$ cat src/rtl/switch_debounce_sync_pkg.sv
// Shared constants and helpers for the slide-switch conditioning path.
// Board timing gives a 10 ms debounce window; benches use a short window.
package switch_pkg;

  localparam int CLK_HZ              = 100_000_000;
  localparam int DEBOUNCE_MS         = 10;
  localparam int DEBOUNCE_CYCLES     = CLK_HZ / 1000 * DEBOUNCE_MS;
  localparam int SW_WIDTH            = 4;
  localparam int SIM_DEBOUNCE_CYCLES = 8;

  typedef enum logic [1:0] {
    EDGE_NONE = 2'd0,
    EDGE_RISE = 2'd1,
    EDGE_FALL = 2'd2
  } edge_e;

  function automatic edge_e edge_kind(input logic prev_lvl, input logic next_lvl);
    if (prev_lvl == next_lvl) return EDGE_NONE;
    return next_lvl ? EDGE_RISE : EDGE_FALL;
  endfunction

endpackage

$ cat src/rtl/switch_debounce_sync_if.sv
// Switch bundle between the pin side (master) and the conditioner (slave).
interface switch_debounce_sync_if #(
  parameter int WIDTH = switch_pkg::SW_WIDTH
) ();

  logic [WIDTH-1:0] sw_raw;
  logic [WIDTH-1:0] sw_stable;
  logic [WIDTH-1:0] sw_rise;
  logic [WIDTH-1:0] sw_fall;
  logic             sw_changed;
  logic             all_settled;

  modport master (
    output sw_raw,
    input  sw_stable, sw_rise, sw_fall, sw_changed, all_settled
  );

  modport slave (
    input  sw_raw,
    output sw_stable, sw_rise, sw_fall, sw_changed, all_settled
  );

endinterface

$ cat src/rtl/switch_debounce_sync_debounce_bit.sv
// One switch bit: two-flop synchroniser, stability counter, stable level
// and registered rise/fall strobes coincident with the level update.
module debounce_bit
  import switch_pkg::edge_e;
  import switch_pkg::edge_kind;
  import switch_pkg::EDGE_RISE;
  import switch_pkg::EDGE_FALL;
#(
  parameter int DEBOUNCE_CYCLES = 8,
  parameter int CNT_W           = $clog2(DEBOUNCE_CYCLES)
) (
  input  logic clk,
  input  logic rst_n,
  input  logic raw_i,
  output logic stable_o,
  output logic rise_o,
  output logic fall_o,
  output logic match_o
);

  localparam logic [CNT_W-1:0] CNT_MAX = CNT_W'(DEBOUNCE_CYCLES - 1);

  logic             s1_q, s2_q;
  logic             stable_q, stable_d;
  logic             rise_q, rise_d;
  logic             fall_q, fall_d;
  logic [CNT_W-1:0] cnt_q, cnt_d;
  edge_e            edge_w;

  assign edge_w = edge_kind(stable_q, s2_q);

  // Any matching cycle clears the count, so a bounce restarts the window.
  always_comb begin
    stable_d = stable_q;
    cnt_d    = '0;
    rise_d   = 1'b0;
    fall_d   = 1'b0;
    if (s2_q != stable_q) begin
      if (cnt_q == CNT_MAX) begin
        stable_d = s2_q;
        rise_d   = (edge_w == EDGE_RISE);
        fall_d   = (edge_w == EDGE_FALL);
      end else begin
        cnt_d = cnt_q + CNT_W'(1);
      end
    end
  end

  always_ff @(posedge clk) begin
    if (!rst_n) begin
      s1_q     <= 1'b0;
      s2_q     <= 1'b0;
      cnt_q    <= '0;
      stable_q <= 1'b0;
      rise_q   <= 1'b0;
      fall_q   <= 1'b0;
    end else begin
      s1_q     <= raw_i;
      s2_q     <= s1_q;
      cnt_q    <= cnt_d;
      stable_q <= stable_d;
      rise_q   <= rise_d;
      fall_q   <= fall_d;
    end
  end

  assign stable_o = stable_q;
  assign rise_o   = rise_q;
  assign fall_o   = fall_q;
  assign match_o  = (s2_q == stable_q);

endmodule

$ cat src/rtl/switch_debounce_sync.sv
// Conditions the board slide switches into clean levels plus edge strobes;
// every output is driven from flops, never directly from the pins.
module switch_debounce_sync
  import switch_pkg::SW_WIDTH;
#(
  parameter int WIDTH           = SW_WIDTH,
  parameter int DEBOUNCE_CYCLES = switch_pkg::DEBOUNCE_CYCLES,
  parameter int CNT_W           = $clog2(DEBOUNCE_CYCLES)
) (
  input  logic                  clk,
  input  logic                  rst_n,
  switch_debounce_sync_if.slave bus
);

  logic [WIDTH-1:0] stable_w;
  logic [WIDTH-1:0] rise_w;
  logic [WIDTH-1:0] fall_w;
  logic [WIDTH-1:0] match_w;
  logic             all_settled_q, all_settled_d;

  for (genvar i = 0; i < WIDTH; i++) begin : g_bit
    debounce_bit #(
      .DEBOUNCE_CYCLES (DEBOUNCE_CYCLES),
      .CNT_W           (CNT_W)
    ) u_bit (
      .clk      (clk),
      .rst_n    (rst_n),
      .raw_i    (bus.sw_raw[i]),
      .stable_o (stable_w[i]),
      .rise_o   (rise_w[i]),
      .fall_o   (fall_w[i]),
      .match_o  (match_w[i])
    );
  end

  assign all_settled_d = &match_w;

  // Settled flag idles high out of reset: nothing is pending yet.
  always_ff @(posedge clk) begin
    if (!rst_n) begin
      all_settled_q <= 1'b1;
    end else begin
      all_settled_q <= all_settled_d;
    end
  end

  assign bus.sw_stable   = stable_w;
  assign bus.sw_rise     = rise_w;
  assign bus.sw_fall     = fall_w;
  assign bus.sw_changed  = |(rise_w | fall_w);
  assign bus.all_settled = all_settled_q;

endmodule

$ cat src/flat_wrapper.sv
// flat-port wrapper written by rule: the top's interface ports become plain ports
module switch_debounce_sync_flat import switch_pkg::SW_WIDTH;
#(
  parameter int WIDTH           = SW_WIDTH,
  parameter int DEBOUNCE_CYCLES = switch_pkg::DEBOUNCE_CYCLES,
  parameter int CNT_W           = $clog2(DEBOUNCE_CYCLES)
)
  (clk, rst_n, bus_sw_raw, bus_sw_stable, bus_sw_rise, bus_sw_fall, bus_sw_changed, bus_all_settled);
  switch_debounce_sync_if #(.WIDTH(WIDTH)) bus_i ();
  input  logic clk;
  input  logic rst_n;
  input wire logic [$bits(bus_i.sw_raw)-1:0] bus_sw_raw;
  output wire logic [$bits(bus_i.sw_stable)-1:0] bus_sw_stable;
  output wire logic [$bits(bus_i.sw_rise)-1:0] bus_sw_rise;
  output wire logic [$bits(bus_i.sw_fall)-1:0] bus_sw_fall;
  output wire logic [$bits(bus_i.sw_changed)-1:0] bus_sw_changed;
  output wire logic [$bits(bus_i.all_settled)-1:0] bus_all_settled;
  assign bus_i.sw_raw = bus_sw_raw;
  assign bus_sw_stable = bus_i.sw_stable;
  assign bus_sw_rise = bus_i.sw_rise;
  assign bus_sw_fall = bus_i.sw_fall;
  assign bus_sw_changed = bus_i.sw_changed;
  assign bus_all_settled = bus_i.all_settled;
  switch_debounce_sync #(.WIDTH(WIDTH), .DEBOUNCE_CYCLES(DEBOUNCE_CYCLES), .CNT_W(CNT_W)) u_core (.clk(clk), .rst_n(rst_n), .bus(bus_i));
endmodule
$ cat config.mk
export PLATFORM = ihp-sg13g2
export DESIGN_NAME = switch_debounce_sync_flat
export DESIGN_NICKNAME = d
export VERILOG_FILES = /design/src/rtl/switch_debounce_sync_pkg.sv /design/src/rtl/switch_debounce_sync_if.sv /design/src/rtl/switch_debounce_sync_debounce_bit.sv /design/src/rtl/switch_debounce_sync.sv /design/src/flat_wrapper.sv
export SDC_FILE = /design/constraint.sdc
export NUM_CORES = 1
export LEC_CHECK = 0
export BUFFER_PORTS_ARGS = -buffer_cell sg13g2_buf_2
export CORE_ASPECT_RATIO = 1.5
export CORE_MARGIN = 20
export CORE_UTILIZATION = 32
export CTS_BUF_LIST = sg13g2_buf_4 sg13g2_buf_8 sg13g2_buf_16
export DETAILED_ROUTE_END_ITERATION = 10
export PLACE_DENSITY = 0.54
export SETUP_SLACK_MARGIN = 0.4
export SLEW_MARGIN = 20
export SYNTH_ARGS = -nofsm -noshare
export SYNTH_HDL_FRONTEND = slang
export SYNTH_HIERARCHICAL = 1
export SYNTH_SLANG_ARGS = --single-unit
$ cat constraint.sdc
create_clock -name clk -period 2.8 [get_ports clk]
set_input_delay 0.28 -clock clk [delete_from_list [all_inputs] [get_ports clk]]
set_output_delay 0.28 -clock clk [all_outputs]
set_load 0.01 [all_outputs]
==> results of run 1 <==
==> state kept, by name, indices dropped and copies added, names as in the netlist <==
signal	count
u_core/g_bit.u_bit/cnt_q	80
u_core/g_bit.u_bit/rise_o	4
u_core/g_bit.u_bit/fall_o	4
u_core/g_bit.u_bit/s1_q	4
u_core/g_bit.u_bit/s2_q	4
u_core/g_bit.u_bit/stable_o	4
u_core/bus.all_settled	1
==> cells in the final DEF (no fill, tap or decap) <==
cell and n:
and3_1 8, nor4_1 28, xnor2_1 44, nand4_1 29
inv_1 43, nor4_2 6, xor2_1 24, nand3_1 16
dfrbpq_1 101, mux2_1 8, and2_1 20, nor3_2 4
nor3_1 76, mux2_2 4, and4_2 4, buf_16 16
buf_2 19, or2_1 4, nor2_1 48, buf_1 30
nand2_1 22, tiehi 101, buf_8 1, and4_1 8
nor2b_1 8
==> worst max path at each step <==
stage                                        start  depth (start not counted)  slack (ns)                               to
floorplan           u_core/g_bit[0].u_bit/cnt_q[1]                          4        1.61   u_core/g_bit[0].u_bit/stable_o
global placement    u_core/g_bit[3].u_bit/cnt_q[1]                          6        1.35  u_core/g_bit[3].u_bit/cnt_q[11]
detailed placement  u_core/g_bit[3].u_bit/cnt_q[1]                          6        1.32   u_core/g_bit[3].u_bit/cnt_q[6]
CTS                 u_core/g_bit[3].u_bit/cnt_q[1]                          6        1.31   u_core/g_bit[3].u_bit/cnt_q[0]
global route        u_core/g_bit[3].u_bit/cnt_q[8]                          4        1.20  u_core/g_bit[3].u_bit/cnt_q[18]
finish              u_core/g_bit[3].u_bit/cnt_q[1]                          6        1.32   u_core/g_bit[3].u_bit/cnt_q[6]
==> Yosys cell counts, types with 5 or more instances <==
library cell	instances	area (um2)
nor2b_1	8	72.6
xnor2_1	44	639
nor4_1	28	305
buf_1	16	116
and4_1	8	116
and3_1	8	102
xor2_1	24	348
nor4_2	6	131
nand4_1	29	316
nor3_1	76	689
and2_1	20	181
nand2_1	22	160
nand3_1	16	145
dfrbpq_1	101	4950
tiehi	5	36.3
inv_1	32	174
mux2_1	8	145
nor2_1	48	348
==> critical path, cell delays in order, from the launching register on <==
cell,delay [ns]
dfrbpq_1,0.22
and4_2,0.23
nand3_1,0.18
nor3_2,0.27
buf_1,0.21
buf_1,0.18
nor3_1,0.07
==> metrics by stage <==
stage	util, %	setup WS [ns]	instance area, um2
6_report	38.8	1.32	11000
3_5_place_dp	36.0	1.32	10200
2_1_floorplan	-	1.61	10000
4_1_cts	38.8	1.31	11000
5_1_grt	38.8	1.20	11000
3_3_place_gp	36.0	1.35	10200
==> cells by family (layout without fill, tap and decap cells) <==
kind of cell  count (synthesis)  in the layout  synth area share [%]
flops                       101            101                  53.1
mux                          12             12                  2.42
buf+inv                      52            109                  4.13
simple gates                281            281                  29.3
other cells                   5            101                 0.390
xor+xnor                     68             68                  10.6
==> per-layer routing <==
layer / share of wire (%) / track usage (%) / wire length, um
Metal5: 0 / 0 / 0
Metal4: 1.4 / 0 / 188
Metal3: 40 / 6.60 / 5540
Metal2: 58 / 12.0 / 7990
==> cell type report <==
type	count	area, um2
clock buffers	17	749
clock inverters	11	59.9
fillers	1755	17300
inverters	32	174
multi-input cells	361	3940
flip-flops and latches	101	4950
tie cells	101	733
repair buffers	49	390
==> power by group through the flow <==
stage | clock (mW) | combinational [mW] | sequential (mW)
2_1_floorplan | 0 | 0.0238 | 1.98
3_3_place_gp | 0 | 0.0351 | 1.98
3_5_place_dp | 0 | 0.0354 | 1.98
4_1_cts | 1.34 | 0.0354 | 1.96
5_1_grt | 1.38 | 0.0440 | 1.96
6_report | 1.29 | 0.0364 | 1.96
==> impl_metrics.json, run 1 <==
{
  "outcome": "finished, violations left",
  "violations": "max-fanout violations",
  "ctsHoldBuffers": 0,
  "areaGrowthSynthToFinish_pct": 18.1,
  "drv_slew": 0,
  "drtIter0Drc": 118,
  "vias": 3724,
  "grt_pass1_vias": 3841,
  "antenna_found_initial": 0,
  "skew_ns": 0.00641,
  "drive_gt1_share_pct": 8.04,
  "synth.distinct_cells": 23,
  "internal-power_mw": 2.84,
  "finalPower_mw": 3.29,
  "io_pins": 20,
  "slew_headroom_pct": 86.1,
  "ant_nets": 0,
  "dp_hpwl_um": 10600,
  "cts_buffer_depth": 2,
  "drt_wl_total_um": 13700,
  "max_freq_mhz": 676,
  "setup_tns_ns": 0,
  "placed_cells": 644,
  "gp_congestion": 0.468,
  "hold_end": "u_core/g_bit[2].u_bit/s1_q",
  "synthCells": 519,
  "numCtsBuffers": 17,
  "portBuffers": 19,
  "required_ns": 2.97,
  "final_cells": 672,
  "synth_seq_area_share_pct": 53.1,
  "cts_resized": 0,
  "p_sw_mw": 0.457,
  "cp_max_fo": 8,
  "setup.worst_path.start_class": "register",
  "die_y_um": 249,
  "final-hold-violation-count": 0,
  "worstReg2RegEnd": "u_core/g_bit[3].u_bit/cnt_q[6]",
  "hp-start": "bus_sw_raw[2]",
  "power.density_mw_per_mm2": 299,
  "std_cell_rows": 54,
  "synth_ff_type": "dfrbpq_1",
  "holdWs_ns": 0.137,
  "taps": 0,
  "cts_root_buf": "buf_8",
  "die_width_um": 179,
  "netlist_area_mm2": 0.00931,
  "p_leak_nw": 1130,
  "ys_ff_latch": 101,
  "worst_pin_slew_ns": 0.348,
  "antennaDiodeCount": 0,
  "cts_tree": "built",
  "postSynthAreaPerCell_um2": 17.9,
  "drv_fanout": 1,
  "h-tree-depth": 4,
  "p_comb_share_pct": 1.1,
  "grt.overflow.total": 0,
  "maxCapViolations": 0,
  "insertion_delay_ns": 0.30,
  "end_kind": "register",
  "min_path_cells": 2,
  "grtUsageTotal_pct": 4.51,
  "postCtsSetupBuffers": 0,
  "drcViolationCount": 0,
  "core_area_mm2": 0.0283,
  "reg2reg_slack_ns": 1.32,
  "ir_drop_mv": 4.88,
  "finalCritPeriodShare_pct": 52.8,
  "nets": 669,
  "r2r_cells": 6,
  "grt_max_degree": 17,
  "p_clk_share_pct": 39.3,
  "yosys_warnings": 8,
  "arrival_ns": 1.65,
  "grt_pass1_wl_um": 23300,
  "power.share.switching_pct": 13.9,
  "r2r_start": "u_core/g_bit[3].u_bit/cnt_q[1]",
  "wl_per_cell_um": 20.4,
  "dr.pass1.iters": 4,
  "rsz0062_at_grt": "false",
  "viasPerCell": 5.54,
  "clk_pin_slew_ns": 0.03,
  "post-route-min-period_ns": 1.48,
  "pwr-share-seq_pct": 59.6,
  "criticalPathCategory": "register to register",
  "clock_sinks": 101,
  "setup_viol": 0,
  "die_area_mm2": 0.0446,
  "start_util_pct": 32.9,
  "hold_path.class": "primary input to register"
}
Note: power is estimated with default switching activity, not from simulation.
==> run 2: changes to the inputs <==
Settings changed: PLACE_DENSITY 0.54 to 0.56.
Clock period 2.8 ns to 1.35 ns, I/O delays scaled along.
==> run 2 against run 1 <==
  * The flow still finishes with violations (max-fanout violations)
  * Die area is the same
  * Clock skew is 0.00097 ns higher
  * Clock power is 110% higher
  * Sequential cell count did not move
  * Largest power group unchanged
==> impl_metrics.json, run 2 (same netlist as run 1, synthesis figures left out) <==
{
  "outcome": "finished, violations left",
  "violations": "max-fanout violations",
  "h-tree-depth": 4,
  "drive_gt1_share_pct": 37.6,
  "areaGrowthSynthToFinish_pct": 48.5,
  "arrival_ns": 1.32,
  "ant_nets": 0,
  "cts_root_buf": "buf_8",
  "worst_slack_ns": 0.221,
  "final_common_cell": "buf_1",
  "final_cells": 843,
  "die_y_um": 249,
  "maxCapViolations": 0,
  "dr.pass1.iters": 4,
  "vias": 4478,
  "worst_pin_slew_ns": 0.180,
  "viasPerCell": 5.31,
  "drv_slew": 0,
  "numCtsBuffers": 17,
  "antennaDiodeCount": 0,
  "power.density_mw_per_mm2": 502,
  "cp_max_fo": 4,
  "grt_pass1_wl_um": 27600,
  "skew_ns": 0.00738,
  "finalPower_mw": 6.94,
  "gp_congestion": 0.466,
  "io_pins": 20,
  "clk_pin_slew_ns": 0.03,
  "grt_pass1_vias": 4414,
  "final_cell_mix": "116 x buf_1, 101 x tiehi, 71 x nor3_2, 69 x dfrbpq_2, 65 x buf_2",
  "setup.worst_path.start_class": "register",
  "setup_viol": 0,
  "dpl_worst_slack_ns": 0.0967,
  "nets": 836,
  "die_width_um": 179,
  "grtUsageTotal_pct": 5.35,
  "grt.overflow.total": 0,
  "clock_sinks": 101,
  "required_ns": 1.54,
  "hold_path.class": "primary input to register",
  "portBuffers": 19,
  "finalCritPeriodShare_pct": 83.6,
  "drcViolationCount": 0,
  "std_cell_rows": 54,
  "cts_buffer_depth": 2,
  "taps": 0,
  "dp_hpwl_um": 10800,
  "p_leak_nw": 988,
  "grt_max_degree": 17,
  "ir_drop_mv": 7.10,
  "regArea_mm2": 0.00507,
  "start_util_pct": 32.9,
  "core_area_mm2": 0.0283,
  "drtIter0Drc": 235,
  "top_register": "u_core/g_bit.u_bit/cnt_q",
  "wl_per_cell_um": 21.3,
  "slew_headroom_pct": 92.8,
  "antenna_found_initial": 0,
  "rsz0062_at_grt": "true",
  "drv_fanout": 1,
  "largest_reg_flops": 80,
  "placed_cells": 653,
  "setup_tns_ns": 0,
  "end_kind": "register",
  "max_freq_mhz": 886,
  "cts_tree": "built",
  "post-route-min-period_ns": 1.13,
  "criticalPathCategory": "register to register",
  "final-hold-violation-count": 0,
  "drt_wl_total_um": 18000,
  "multi_input_area_mm2": 0.00480,
  "num-fill-cells": 1604,
  "die_area_mm2": 0.0446,
  "insertion_delay_ns": 0.30
}
[run 2: changes by cell type in the layout (fill, tap and decap cells not counted), sizes merged]
cell,previous run,this run
dlygate4sd3,0,3
inv,43,47
buf,66,230
[run 2: worst max-delay path, cell delays in order (launching register included)]
cell and delay [ns]:
dfrbpq_2 0.21, buf_8 0.08, nor2b_2 0.10, buf_1 0.08, nand4_1 0.13, nor3_2 0.12, buf_8 0.12, mux2_2 0.18
[run 2: cell type report]
type / count / area share [%]
sequential: 101 / 36.7
multi-input combinational: 361 / 34.7
timing repair buffer: 216 / 16.0
clock buffer: 17 / 5.42
tie: 101 / 5.30
inverter: 32 / 1.26
clock inverter: 15 / 0.590
[run 2: worst paths after layout]
kind,start,end,slack (ns),cells after the start
worst max register to register,u_core/g_bit[1].u_bit/cnt_q[9],u_core/g_bit[1].u_bit/stable_o,0.22,7
worst min register to register,u_core/g_bit[3].u_bit/s1_q,u_core/g_bit[3].u_bit/s2_q,0.25,1
worst min-delay path,bus_sw_raw[3],u_core/g_bit[3].u_bit/s1_q,0.02,2
worst max-delay path,u_core/g_bit[1].u_bit/cnt_q[9],u_core/g_bit[1].u_bit/stable_o,0.22,7
[run 2: per-layer routing]
metal   track usage [%]  vias up  wire length [um]
Metal5                0        -                 0
Metal4                0        0               310
Metal3             6.91       70              6250
Metal2             15.4     1992             11400
Metal1                -     2416                 -
[run 2: timing repair]
| item | CTS | global route |
|---|---|---|
| setup buffers | 99 | 56 |
| cloned | 0 | 0 |
| resized for setup | 160 | 71 |
| hold buffers | 3 | 0 |
| endpoints found under the setup margin | 91 | 92 |
| endpoints found under the hold margin | 3 | 0 |
| pin swaps | 104 | 80 |
[run 2: power breakdown]
| group | switching, mW | internal [mW] |
|---|---|---|
| sequential | 0.00589 | 4.07 |
| combinational | 0.0702 | 0.0307 |
| clock | 0.954 | 1.81 |
[run 2: stage by stage]
step,hold WS [ns],utilization [%],area (um2)
final,0.0172,48.8,13800
after global placement,0.253,37.3,10600
after global routing,0.00608,48.8,13800
after detailed placement,0.253,37.3,10600
after floorplan,0.199,-,10300
after CTS,0.00427,46.0,13000
==> run 3: changes to the inputs <==
Clock period 1.35 ns to 1 ns, I/O delays scaled along.
==> run 3 against run 2 <==
  * The run ends with max-fanout violations, negative setup slack unresolved
  * Sequential share of layout area is 2.0 points lower
  * Register-to-register slack worse by 0.38 ns
  * Global-route usage up 0.060 points
  * Via count rose by 3.8%
  * Cell area up 5.0%
  * Core utilization rose by 2.4 points
  * Combinational power increased by 58%
  * Final cell count up 5.1%
  * Clock skew rose by 0.0015 ns
  * Critical path depth is 1 lower
  * Sequential cell count unchanged
  * Maximum frequency decreased by 2.8%
  * Critical path type unchanged
  * Largest cell class unchanged
==> impl_metrics.json, run 3 (same netlist as run 1, synthesis figures left out) <==
{
  "portBuffers": 19,
  "drv_slew": 0,
  "drv_fanout": 1,
  "cts_tree": "built",
  "gp_congestion": 0.467,
  "clock_sinks": 101,
  "multi_input_area_mm2": 0.00482,
  "dpl_cell_area_mm2": 0.0116,
  "start_util_pct": 32.9,
  "num-fill-cells": 1576,
  "cts_buffer_depth": 2,
  "std_cell_rows": 54,
  "final-hold-violation-count": 0,
  "wl_per_cell_um": 20.2,
  "outcome": "finished, violations left",
  "required_ns": 1.18,
  "power.density_mw_per_mm2": 644,
  "vias": 4647,
  "utilization_pct": 51.3,
  "arrival_ns": 1.34,
  "rsz0062_at_grt": "true",
  "dpl_worst_slack_ns": -0.201,
  "drtIter0Drc": 197,
  "dr.pass1.iters": 6,
  "cts_root_buf": "buf_8",
  "grtUsageTotal_pct": 5.41,
  "ant_nets": 0,
  "hold_path.class": "primary input to register",
  "grt_pass1_wl_um": 28000,
  "drt_wl_total_um": 17900,
  "regArea_mm2": 0.00504,
  "grt.overflow.total": 0,
  "drcViolationCount": 0,
  "setup_tns_ns": -4.95,
  "max_stage_delay_ns": 0.19,
  "die_y_um": 249,
  "critical_path.slowest_cell": "dfrbpq_2",
  "numCtsBuffers": 17,
  "finalInstanceArea_mm2": 0.0145,
  "slew_headroom_pct": 90.9,
  "antenna_found_initial": 0,
  "route.metal3.wl_um": 6080,
  "dp_hpwl_um": 12000,
  "final_cells": 886,
  "nets": 880,
  "grt_pass1_vias": 4645,
  "skew_ns": 0.00885,
  "ir_drop_mv": 11.7,
  "core_area_mm2": 0.0283,
  "viasPerCell": 5.24,
  "criticalPathCategory": "register to register",
  "end_kind": "register",
  "drt-metal2-wl_um": 11500,
  "io_pins": 20,
  "worst_pin_slew_ns": 0.229,
  "crit_top_cell": "buf_1",
  "largest_reg_flops": 80,
  "h-tree-depth": 4,
  "wl_metal4_um": 319,
  "path_cells": "buf_1, and4_2, nand3_1, nor3_2, buf_1, mux2_2",
  "setup.worst_path.start_class": "register",
  "placed_cells": 787,
  "antennaDiodeCount": 0,
  "die_width_um": 179,
  "drive_gt1_share_pct": 34.1,
  "finalCritPeriodShare_pct": 116,
  "setup_viol": 83,
  "final_cell_mix": "154 x buf_1, 101 x tiehi, 74 x nor3_2, 52 x dfrbpq_1, 50 x buf_2",
  "clk_pin_slew_ns": 0.03,
  "worst_slack_ns": -0.162,
  "areaGrowthSynthToFinish_pct": 56.0,
  "insertion_delay_ns": 0.30,
  "max_freq_mhz": 861,
  "taps": 0,
  "post-route-min-period_ns": 1.16,
  "maxCapViolations": 0,
  "top_register": "u_core/g_bit.u_bit/cnt_q",
  "grt_max_degree": 17,
  "cp_max_fo": 4,
  "violations": "max-fanout violations, negative setup slack",
  "die_area_mm2": 0.0446,
  "p_leak_nw": 959,
  "final_common_cell": "buf_1"
}
==> run 3: worst max-delay path: cells and delay by family, from the launching register on <==
family / cells / cell delay, ns
and+or+nand+nor: 3 / 0.49
DFF: 1 / 0.19
buffers and inverters: 2 / 0.19
muxes: 1 / 0.18
==> run 3: routing by layer <==
layer | share of wire, % | GRT usage (%)
Metal5 | 0 | 0
Metal2 | 64 | 15.5
Metal4 | 1.8 | 0
Metal3 | 34 | 7.00
==> run 3: power breakdown <==
| group | switching (mW) | total, mW | internal, mW |
|---|---|---|---|
| Sequential | 0.00623 | 5.50 | 5.50 |
| Combinational | 0.101 | 0.160 | 0.0587 |
| Clock | 1.26 | 3.69 | 2.44 |
| Total | 1.36 | 9.36 | 7.99 |
==> run 3: final cells by class <==
type / instances / share of cell area, %
clock inverters: 14 / 0.525
repair buffers: 260 / 20.2
flip-flops and latches: 101 / 34.7
multi-input cells: 361 / 33.2
inverters: 32 / 1.20
tie cells: 101 / 5.05
clock buffers: 17 / 5.16
==> run 3: worst paths after layout <==
| kind | startpoint | endpoint | slack (ns) | cells after the start |
|---|---|---|---|---|
| setup / recovery | u_core/g_bit[1].u_bit/cnt_q[1] | u_core/g_bit[1].u_bit/stable_o | -0.16 | 6 |
| hold / removal | rst_n | u_core/g_bit[3].u_bit/s1_q | 0.06 | 2 |
| hold reg to reg | u_core/g_bit[3].u_bit/s1_q | u_core/g_bit[3].u_bit/s2_q | 0.26 | 1 |
| setup reg to reg | u_core/g_bit[1].u_bit/cnt_q[1] | u_core/g_bit[1].u_bit/stable_o | -0.16 | 6 |
==> run 3: timing repair <==
| action | 4_1_cts | 5_1_grt |
|---|---|---|
| setup buffers | 28 | 36 |
| endpoints found under the setup margin | 107 | 107 |
| hold buffers | 4 | 0 |
| pin swaps | 78 | 81 |
| endpoints found under the hold margin | 4 | 0 |
| gates resized for setup | 159 | 67 |
==> run 3: per-stage QoR <==
stage                     power [mW]  hold WS [ns]
final                           9.36        0.0592
after global routing            9.65        0.0619
after CTS                       9.43        0.0444
after detailed placement        5.66         0.254
after global placement          5.66         0.254
after floorplan                 5.63         0.164
